===== src/rtl/regfile_write_arbiter.sv =====
// regfile_write_arbiter: shares the register file write port between the WB
// stage (always wins) and the mult/div unit. MDU results that cannot write
// right away wait in an in-order queue whose live entries also serve as a
// pending-write scoreboard for the ID stage.
// Optional build macro: MDU_DIRECT_EN -- with an empty queue and idle WB, an
// accepted MDU result goes straight to the write port without being queued.
module regfile_write_arbiter #(
   parameter int DEPTH      = 4,
   parameter int DATA_W     = 32,
   parameter int ADDR_W     = 5,
   parameter int STARVE_MAX = 8
) (
   input  logic              Clk,
   input  logic              Rst_n,
   input  logic              WbValid,
   input  logic [ADDR_W-1:0] WbReg,
   input  logic [DATA_W-1:0] WbData,
   input  logic              MduValid,
   input  logic [ADDR_W-1:0] MduReg,
   input  logic [DATA_W-1:0] MduData,
   output logic              MduReady,
   input  logic [ADDR_W-1:0] QueryReg1,
   input  logic [ADDR_W-1:0] QueryReg2,
   output logic              Pending1,
   output logic              Pending2,
   output logic              StallReq,
   output logic              RegWrite,
   output logic [ADDR_W-1:0] WriteReg,
   output logic [DATA_W-1:0] WriteData
);

   localparam int PTR_W = $clog2(DEPTH);
   localparam int CNT_W = $clog2(DEPTH) + 1;
   localparam int SC_W  = $clog2(STARVE_MAX + 1);

   // queue storage: one live bit, destination and data per slot
   logic [DEPTH-1:0]             qLive;
   logic [DEPTH-1:0][ADDR_W-1:0] qReg;
   logic [DEPTH-1:0][DATA_W-1:0] qData;
   logic [PTR_W-1:0]             rdPtr;
   logic [PTR_W-1:0]             wrPtr;
   logic [CNT_W-1:0]             count;
   logic [SC_W-1:0]              starveCnt;
   logic [SC_W-1:0]              starveNext;

   logic wbWin;
   logic queueEmpty;
   logic mduXfer;
   logic directTake;
   logic pop;
   logic push;

   // a WB write to register 0 is treated as idle so the queue can drain
   assign wbWin      = WbValid && (WbReg != '0);
   assign queueEmpty = (count == '0);
   assign MduReady   = (count != CNT_W'(DEPTH));
   assign mduXfer    = MduValid && MduReady;
   assign pop        = !wbWin && !queueEmpty;

`ifdef MDU_DIRECT_EN
   assign directTake = mduXfer && (MduReg != '0) && queueEmpty && !wbWin;
`else
   assign directTake = 1'b0;
`endif

   // results for register 0 are accepted and silently dropped
   assign push = mduXfer && (MduReg != '0) && !directTake;

   // scoreboard lookup over live queued writes; register 0 never pends
   always_comb begin
      Pending1 = 1'b0;
      Pending2 = 1'b0;
      for (int i = 0; i < DEPTH; i++) begin
         if (qLive[i] && (qReg[i] == QueryReg1)) Pending1 = 1'b1;
         if (qLive[i] && (qReg[i] == QueryReg2)) Pending2 = 1'b1;
      end
      if (QueryReg1 == '0) Pending1 = 1'b0;
      if (QueryReg2 == '0) Pending2 = 1'b0;
   end

   // queue update: WAW kill of older entries, pop of head, push at tail
   always_ff @(posedge Clk or negedge Rst_n) begin
      if (!Rst_n) begin
         qLive <= '0;
         qReg  <= '0;
         qData <= '0;
         rdPtr <= '0;
         wrPtr <= '0;
         count <= '0;
      end else begin
         // kill runs first so a same-edge push into a matching slot stays live
         if (wbWin) begin
            for (int i = 0; i < DEPTH; i++)
               if (qReg[i] == WbReg) qLive[i] <= 1'b0;
         end
         if (pop) begin
            qLive[rdPtr] <= 1'b0;
            rdPtr        <= rdPtr + PTR_W'(1);
         end
         if (push) begin
            qLive[wrPtr] <= 1'b1;
            qReg[wrPtr]  <= MduReg;
            qData[wrPtr] <= MduData;
            wrPtr        <= wrPtr + PTR_W'(1);
         end
         count <= count + CNT_W'(push) - CNT_W'(pop);
      end
   end

   // write port: WB first, then queue head, then (optionally) direct MDU
   always_ff @(posedge Clk or negedge Rst_n) begin
      if (!Rst_n) begin
         RegWrite  <= 1'b0;
         WriteReg  <= '0;
         WriteData <= '0;
      end else if (wbWin) begin
         RegWrite  <= 1'b1;
         WriteReg  <= WbReg;
         WriteData <= WbData;
      end else if (pop) begin
         // a killed head just frees its slot without writing
         RegWrite <= qLive[rdPtr];
         if (qLive[rdPtr]) begin
            WriteReg  <= qReg[rdPtr];
            WriteData <= qData[rdPtr];
         end
      end else if (directTake) begin
         RegWrite  <= 1'b1;
         WriteReg  <= MduReg;
         WriteData <= MduData;
      end else begin
         RegWrite <= 1'b0;
      end
   end

   // consecutive edges where WB blocks a non-empty queue, saturating
   always_comb begin
      starveNext = '0;
      if (!queueEmpty && wbWin)
         starveNext = (starveCnt == SC_W'(STARVE_MAX)) ? starveCnt : starveCnt + SC_W'(1);
   end

   // starvation counter and registered stall request
   always_ff @(posedge Clk or negedge Rst_n) begin
      if (!Rst_n) begin
         starveCnt <= '0;
         StallReq  <= 1'b0;
      end else begin
         starveCnt <= starveNext;
         StallReq  <= (starveNext >= SC_W'(STARVE_MAX));
      end
   end

endmodule


===== config.mk =====
export PLATFORM = ihp-sg13g2
export DESIGN_NAME = regfile_write_arbiter
export DESIGN_NICKNAME = d
export VERILOG_FILES = /design/src/rtl/regfile_write_arbiter.sv
export SDC_FILE = /design/constraint.sdc
export NUM_CORES = 1
export LEC_CHECK = 0
export CORE_MARGIN = 22
export CORE_UTILIZATION = 60
export CTS_BUF_LIST = sg13g2_buf_4 sg13g2_buf_8
export CTS_CLUSTER_SIZE = 4
export DETAILED_ROUTE_END_ITERATION = 16
export DONT_BUFFER_PORTS = 1
export PLACE_DENSITY = 0.79
export SYNTH_ARGS = -nofsm -noshare
export SYNTH_HDL_FRONTEND = slang
export SYNTH_SLANG_ARGS = --single-unit

===== constraint.sdc =====
create_clock -name Clk -period 3.1 [get_ports Clk]
set_clock_uncertainty 0.1 [all_clocks]
set_input_delay 0.93 -clock Clk [delete_from_list [all_inputs] [get_ports Clk]]
set_output_delay 0.93 -clock Clk [all_outputs]
set_load 0.01 [all_outputs]

==> results of run 1 <==
## metrics by stage
stage | worst slack, ns | power (mW) | hold slack (ns) | utilization
global route | 0.476 | 11.6 | 0.223 | 0.647
finish | 0.503 | 11.2 | 0.214 | 0.647
CTS | 0.528 | 11.2 | 0.217 | 0.647
floorplan | 0.520 | 8.39 | 0.175 | -
detailed placement | 0.418 | 8.88 | 0.210 | 0.594
global placement | 0.508 | 8.77 | 0.186 | 0.594
## how the worst max path moves through the flow
stage                                       end         start  depth (start not counted)
after global routing                   Pending1  QueryReg1[2]                          5
after global placement    qData[98]$_DFFE_PN0P_     MduReg[1]                          5
final                                  Pending1  QueryReg1[2]                          5
after floorplan                        Pending2  QueryReg2[1]                          6
after detailed placement    qReg[4]$_DFFE_PN0P_     MduReg[1]                          7
after CTS                              Pending2  QueryReg2[2]                          5
## layer usage
metal / GRT usage / vias to the layer above / share of wire
Metal2: 0.215 / 2753 / 0.52
Metal5: 0 / - / 0
Metal3: 0.144 / 76 / 0.47
Metal1: - / 2739 / -
Metal4: 0.00177 / 0 / 0.015
## state kept, by name, summed over array words and instances (netlist names)
signal,cells
qReg,20
wrPtr,2
StallReq,1
WriteData,32
RegWrite,1
qData,128
starveCnt,3
rdPtr,2
count,3
qLive,4
WriteReg,5
## cells by family after synthesis
group | synth area share
compound gates | 0.00836
xor+xnor | 0.0564
buf+inv | 0.0524
flops | 0.546
mux | 0.303
simple gates | 0.0335
## layout by cell type (no fill, tap or decap), types with 2 or more instances in the layout
| cell | n |
|---|---|
| buf_8 | 65 |
| nand4_1 | 2 |
| and2_1 | 4 |
| o21ai_1 | 10 |
| nand3_1 | 15 |
| nor4_1 | 14 |
| a21oi_1 | 2 |
| nand2_1 | 7 |
| xnor2_1 | 27 |
| xor2_1 | 43 |
| buf_2 | 5 |
| mux4_1 | 38 |
| nand2_2 | 2 |
| mux2_1 | 221 |
| a221oi_1 | 2 |
| nor2_1 | 6 |
| nor3_1 | 5 |
| nand2b_1 | 4 |
| inv_1 | 7 |
| buf_1 | 40 |
| dfrbpq_1 | 201 |
## cell type report
type	instances	area, µm²	share of cell area
Multi-Input combinational cell	408	7230	0.380
Timing Repair Buffer	46	350	0.0184
Clock buffer	65	1530	0.0807
Sequential cell	201	9850	0.518
Inverter	6	32.7	0.00172
Clock inverter	2	12.7	0.000668
## critical path, delay by kind of cell
family | cells | cell delay (ns)
xor gates and xnor gates | 1 | 0.08
and+or+nand+nor | 4 | 0.55
## report_power, final
| part | internal, mW | switching, mW |
|---|---|---|
| Combinational | 1.87 | 0.953 |
| Clock | 1.53 | 0.786 |
| Sequential | 5.32 | 0.715 |
| Total | 8.72 | 2.45 |
==> flow_summary.yaml, run 1 <==
status:
  status: "completed"
critical_path:
  arrival_ns: 1.57
  crit_required_ns: 2.07
  reg2regPathDepth: 6
  critPathCaptureType: "output port"
  rr_startpoint: "rdPtr[1]$_DFFE_PN0P_"
  path_cells: "xor2_1 > nor4_1 > nand3_1 > nand4_1 > and2_1"
  cp_max_fo: 5
  crit_type: "input pin to output port"
  r2r_end: "WriteData[1]$_DFFE_PN0P_"
  start_kind: "input pin"
  cp_slowest_stage_delay_ns: 0.22
  r2r_slack_ns: 0.97
  cp_slowest_cell: "nor4_1"
sta:
  drv_slew: 0
  worst_slew_pin_slew_ns: 0.513
  setup_viol: 0
  finalCritPeriodShare: 0.838
  hold_violations: 0
  finalCriticalPeriod_ns: 2.60
  setup_tns_ns: 0
  drv_fanout: 0
  slew_headroom: 0.795
  rsz0062_at_grt: "false"
  fmax_ghz: 0.385
finish:
  fin_area_um2: 19000
  layoutNonFillerInstCount: 728
  fillCellCount: 1275
  antennaDiodeCount: 0
  area_growth_pct: 5.47
  drive_above_1_share: 0.106
  fin_nets: 811
drt:
  routed_via_density: 7.65
  drt_pass1_iterations: 4
  wl_metal3_um: 14600
  ant_nets: 0
  metal2Wirelength_um: 16400
  wl_metal4_um: 457
  drc_errors: 0
  via_count: 5568
  drt-initial-drc-count: 259
  routedWlPerCell_um: 43.2
  wl_um: 31500
yosys:
  ys_types: 29
  yosys.area.top_type_share: 0.546
  synthTopCellsByArea: "dfrbpq_1 (55%), mux2_1 (22%), mux4_1 (8.0%)"
  synth-main-ff-cell: "dfrbpq_1"
  synth_most_common_cell: "mux2_1"
  netlist_area_um2: 18000
  synth_nets: 776
  synth_area_per_cell_um2: 26.2
  syn_inst: 688
  ys_seq_area_frac: 0.546
  yosys-top-cells-count: "mux2_1 (221), dfrbpq_1 (201), xor2_1 (43), buf_1 (38), mux4_1 (38)"
  yosysTopAreaCell: "dfrbpq_1"
  ys_warn_count: 1
  ys_ff_latch: 201
grt:
  groute.usage.overall: 0.0884
  first_global_vias: 6133
  grt_remaining_overflow: 0
  antenna_found_initial: 0
  grt_pass1_wl_um: 47900
  grt_max_degree: 202
worst_hold_path:
  hp-start: "qData[7]$_DFFE_PN0P_"
  hold_end: "qData[7]$_DFFE_PN0P_"
  holdCritPathClass: "register to register"
  hold_depth: 1
clocking:
  cts_hold_buf: 0
  cts_setup_buffers: 0
  cts_tree: "done"
  clock_path_buffers: 3
  h-tree-depth: 3
  numCtsBuffers: 60
  cts_resized: 0
  clk_latency_ns: 0.29
  path_clk_slew_ns: 0.02
  cts.sinks: 201
  clock-root-buffer: "buf_8"
floorplan:
  io_pins: 130
  taps: 0
  die_h_um: 217
  die-area_um2: 47200
  core_um2: 29400
  fp.dieW_um: 217
  num_rows: 45
  start_util: 0.613
job:
  maxCapViolCount: 0
placement:
  dp_hpwl_um: 22400
  io_buffers: 0
  place_congestion: 0.550
  post_dp_cell_area_um2: 17500
  dp.cells: 661
power:
  power_density_nw_per_um2: 588
  ir_drop_v: 0.00504
  power.leakage_nw: 803
Power figures use the tool's default switching activity.
==> run 2: changes to the inputs <==
Settings changed: CORE_UTILIZATION 60 to 57.
Clock period 3.1 ns to 2.2 ns, I/O delays scaled along.
==> run 2 against run 1 <==
Compared with the run above:
- power increased by 42%
- first-iteration DRC count increased by 6.2%
- critical path type unchanged
- sequential power increased by 41%
- die area increased by 4.2%
- core utilization decreased by 2.1 points
- global-route usage decreased by 0.23 points
- highest routed layer unchanged
- via count increased by 1.3%
- wire length increased by 0.44%
- worst setup slack got worse by 0.33 ns
- sequential share of layout area decreased by 0.84 points
==> flow_summary.yaml, run 2 (synthesis results as in run 1) <==
status:
  status: "completed"
critical_path:
  path_cells: "xor2_1 > nor4_1 > nand3_1 > nand4_1 > and2_1"
  crit_required_ns: 1.44
  crit_family: "simple AND/OR/NAND/NOR gates"
  start_kind: "input pin"
  critPathCaptureType: "output port"
  worstPathBufferInverterCount: 0
  cp_slowest_stage_delay_ns: 0.20
  crit_type: "input pin to output port"
  arrival_ns: 1.27
  cp_slowest_cell: "nor4_1"
  cp_max_fo: 5
finish:
  area_growth_pct: 7.21
  fin_area_um2: 19300
  top_register: "qData"
  final_common_cell: "mux2_1"
  multi_input_area_um2: 7230
  drive_above_1_share: 0.129
  antennaDiodeCount: 0
  final_cell_mix: "mux2_1 (221), dfrbpq_1 (201), buf_8 (72)"
  fin_nets: 833
  seq_area_um2: 9850
  fillCellCount: 1384
  largest_register_ffs: 128
  reg_top3: "qData x128, WriteData x32, qReg x20"
grt:
  antenna_found_initial: 0
  grt_remaining_overflow: 0
  groute.usage.overall: 0.0861
  grt_pass1_wl_um: 48000
  first_global_vias: 6172
  grt_max_degree: 202
floorplan:
  die_h_um: 222
  io_pins: 130
  start_util: 0.583
  num_rows: 46
  core_um2: 30900
  taps: 0
  die-area_um2: 49200
  fp.dieW_um: 222
sta:
  setup_tns_ns: 0
  worst_slew_pin_slew_ns: 0.387
  hold_violations: 0
  finalCriticalPeriod_ns: 2.03
  slew_headroom: 0.846
  rsz0062_at_grt: "false"
  drv_fanout: 0
  drv_slew: 0
  finalCritPeriodShare: 0.923
  fmax_ghz: 0.492
  setup_viol: 0
drt:
  wl_metal3_um: 14500
  drc_errors: 0
  metal2Wirelength_um: 16400
  drt-initial-drc-count: 275
  wl_metal4_um: 626
  routed_via_density: 7.52
  wl_um: 31600
  ant_nets: 0
  routedWlPerCell_um: 42.1
  via_count: 5643
  drt_pass1_iterations: 4
clocking:
  cts_tree: "done"
  cts_setup_buffers: 0
  path_clk_slew_ns: 0.02
  clock-root-buffer: "buf_8"
  cts.sinks: 201
  h-tree-depth: 3
  cts_hold_buf: 0
  numCtsBuffers: 60
  clock_path_buffers: 3
  clk_latency_ns: 0.29
  cts_resized: 0
placement:
  io_buffers: 0
  post_dp_cell_area_um2: 17800
  place_congestion: 0.532
  dp_hpwl_um: 22600
worst_hold_path:
  holdCritPathClass: "register to register"
power:
  power.leakage_nw: 881
  power_density_nw_per_um2: 823
  ir_drop_v: 0.0166
job:
  maxCapViolCount: 0
==> run 2: cell type report <==
cell class | instances | share of cell area
flip-flops and latches | 201 | 0.510
multi-input cells | 408 | 0.374
clock buffers | 65 | 0.0794
repair buffers | 68 | 0.0344
inverters | 6 | 0.00169
clock inverters | 2 | 0.000657
==> run 2: path summary, 6_finish.rpt <==
kind	start	end	slack (ns)	cells after the start
max	QueryReg1[1]	Pending1	0.17	5
min	starveCnt[0]$_DFF_PN0_	starveCnt[0]$_DFF_PN0_	0.20	1
max reg2reg	rdPtr[1]$_DFFE_PN0P_	WriteData[14]$_DFFE_PN0P_	0.39	6
min reg2reg	starveCnt[0]$_DFF_PN0_	starveCnt[0]$_DFF_PN0_	0.20	1
max in group asynchronous	Rst_n	qData[119]$_DFFE_PN0P_	1.44	0
min in group asynchronous	Rst_n	WriteData[11]$_DFFE_PN0P_	0.39	0
==> run 2: stage by stage <==
| step | power (mW) | hold WS, ns | instances | worst slack (ns) | utilization |
|---|---|---|---|---|---|
| after floorplan | 11.8 | 0.175 | 688 | 0.160 | - |
| after global placement | 12.5 | 0.186 | 683 | 0.195 | 0.575 |
| after detailed placement | 12.6 | 0.200 | 683 | 0.173 | 0.575 |
| after CTS | 15.9 | 0.206 | 750 | 0.173 | 0.626 |
| after global routing | 16.5 | 0.221 | 750 | 0.0774 | 0.626 |
| final | 15.9 | 0.203 | 750 | 0.169 | 0.626 |
==> run 2: per-layer routing <==
metal | global-route usage | vias up | part of all wire
Metal4 | 0.000912 | 0 | 0.020
Metal2 | 0.211 | 2739 | 0.52
Metal5 | 0 | - | 0
Metal1 | - | 2790 | -
Metal3 | 0.141 | 114 | 0.46
==> run 2: report_power, final <==
group | switching [mW] | internal (mW)
Sequential | 1.02 | 7.50
Combinational | 1.38 | 2.73
Clock | 1.11 | 2.16
==> run 3: changes to the inputs <==
Settings changed: CORE_UTILIZATION 57 to 60, GPL_TIMING_DRIVEN set to 0.
Clock period 2.2 ns to 2.08 ns, I/O delays scaled along.
==> run 3 against run 2 <==
Compared with the run above:
- power is 7.8% higher
- combinational power grew 21%
- via count shrank 0.23%
- register-to-register slack got worse by 0.13 ns
==> flow_summary.yaml, run 3 (synthesis results as in run 1) <==
critical_path:
  critPathCaptureType: "output port"
  reg2regPathDepth: 10
  crit_required_ns: 1.36
  path_cells: "buf_2 > xor2_1 > nor4_2 > nand3_1 > nand4_1 > and2_2"
  start_kind: "input pin"
  r2r_end: "qData[87]$_DFFE_PN0P_"
  cp_slowest_stage_delay_ns: 0.15
  crit_family: "simple AND/OR/NAND/NOR gates"
  r2r_slack_ns: 0.26
  cp_slowest_cell: "nor4_2"
  worstPathBufferInverterCount: 1
  cp-startpoint: "QueryReg1[4]"
  crit_type: "input pin to output port"
  cp.depth: 6
  arrival_ns: 1.30
  crit_path_end: "Pending1"
  rr_startpoint: "count[0]$_DFF_PN0_"
  cp_max_fo: 5
drt:
  wl_metal4_um: 360
  ant_nets: 0
  routedWlPerCell_um: 42.6
  drt_pass1_iterations: 4
  drt-initial-drc-count: 246
  metal2Wirelength_um: 17900
  routed_via_density: 7.15
  drc_errors: 0
  via_count: 5630
  wl_um: 33500
  wl_metal3_um: 15300
finish:
  top_register: "qData"
  final_cell_mix: "mux2_1 (221), dfrbpq_1 (201), buf_8 (77)"
  reg_top3: "qData x128, WriteData x32, qReg x20"
  final_common_cell: "mux2_1"
  seq_area_um2: 9850
  fin_util: 0.678
  fin_area_um2: 19900
  antennaDiodeCount: 0
  fin_nets: 870
  largest_register_ffs: 128
  area_growth_pct: 10.5
  multi_input_area_um2: 7310
  fillCellCount: 1237
  drive_above_1_share: 0.169
sta:
  setup_viol: 0
  slew_headroom: 0.819
  setup_ws_ns: 0.0539
  finalCriticalPeriod_ns: 2.03
  hold_violations: 0
  worst_slew_pin_slew_ns: 0.454
  fmax_ghz: 0.494
  drv_slew: 0
  setup_tns_ns: 0
  finalCritPeriodShare: 0.974
  drv_fanout: 0
  hold_slack_ns: 0.214
floorplan:
  die_h_um: 217
  num_rows: 45
  die-area_um2: 47200
  core_um2: 29400
  io_pins: 130
  start_util: 0.613
  fp.dieW_um: 217
  taps: 0
grt:
  grt_pass1_wl_um: 50600
  grt_max_degree: 202
  groute.usage.overall: 0.0936
  first_global_vias: 6428
  grt_remaining_overflow: 0
  antenna_found_initial: 0
placement:
  io_buffers: 0
  place_congestion: 0.548
  dp_hpwl_um: 24400
  pre_cts_slack_ns: -0.422
  post_dp_cell_area_um2: 18300
job:
  maxCapViolCount: 0
clocking:
  cts_hold_buf: 0
  h-tree-depth: 3
  clock_path_buffers: 3
  numCtsBuffers: 60
  path_clk_slew_ns: 0.02
  cts_tree: "done"
  cts.sinks: 201
  clk_latency_ns: 0.29
  cts_setup_buffers: 0
  clock-root-buffer: "buf_8"
worst_hold_path:
  holdCritPathClass: "register to register"
  hold_depth: 1
power:
  ir_drop_v: 0.00844
  power_density_nw_per_um2: 861
  power.leakage_nw: 761
status:
  status: "completed"
==> run 3: cell count changes in the layout (fill, tap and decap cells not counted), sizes merged <==
| cell | previous run | this run |
|---|---|---|
| buf | 133 | 170 |
==> run 3: routing by layer <==
metal / part of all wire / track usage / vias up
Metal1: - / - / 2858
Metal2: 0.53 / 0.229 / 2723
Metal3: 0.46 / 0.153 / 49
Metal4: 0.011 / 0.00149 / 0
Metal5: 0 / 0 / -
==> run 3: power by group <==
group / internal [mW] / switching (mW)
Combinational: 3.10 / 1.86
Sequential: 7.93 / 0.786
Clock: 2.28 / 1.19
Total: 13.3 / 3.83
==> run 3: how the worst min path moves through the flow <==
stage                     slack, ns                   start                      to
after floorplan                0.18  starveCnt[0]$_DFF_PN0_  starveCnt[0]$_DFF_PN0_
after global placement         0.19  starveCnt[0]$_DFF_PN0_  starveCnt[0]$_DFF_PN0_
after detailed placement       0.21  starveCnt[0]$_DFF_PN0_  starveCnt[0]$_DFF_PN0_
after CTS                      0.22      count[1]$_DFF_PN0_      count[1]$_DFF_PN0_
after global routing           0.22    qData[4]$_DFFE_PN0P_    qData[4]$_DFFE_PN0P_
final                          0.21      count[1]$_DFF_PN0_      count[1]$_DFF_PN0_
==> run 3: timing repair <==
action / in CTS / in global routing
pin swaps: 1 / 7
gates resized for setup: 10 / 18
endpoints found under the setup margin: 37 / 27
cloned: 0 / 0
==> run 3: layout make-up <==
cell class / count / area share
multi-input combinational: 408 / 0.367
clock buffer: 65 / 0.0770
buffer: 73 / 0.0469
inverter: 6 / 0.00164
sequential: 201 / 0.494
clock inverter: 2 / 0.000638
timing repair buffer: 32 / 0.0125
==> run 3: metrics by stage <==
| stage | power [mW] | instances |
|---|---|---|
| finish | 17.1 | 787 |
| global route | 17.8 | 787 |
| CTS | 17.2 | 787 |
| detailed placement | 13.7 | 720 |
| global placement | 13.4 | 688 |
| floorplan | 12.5 | 688 |
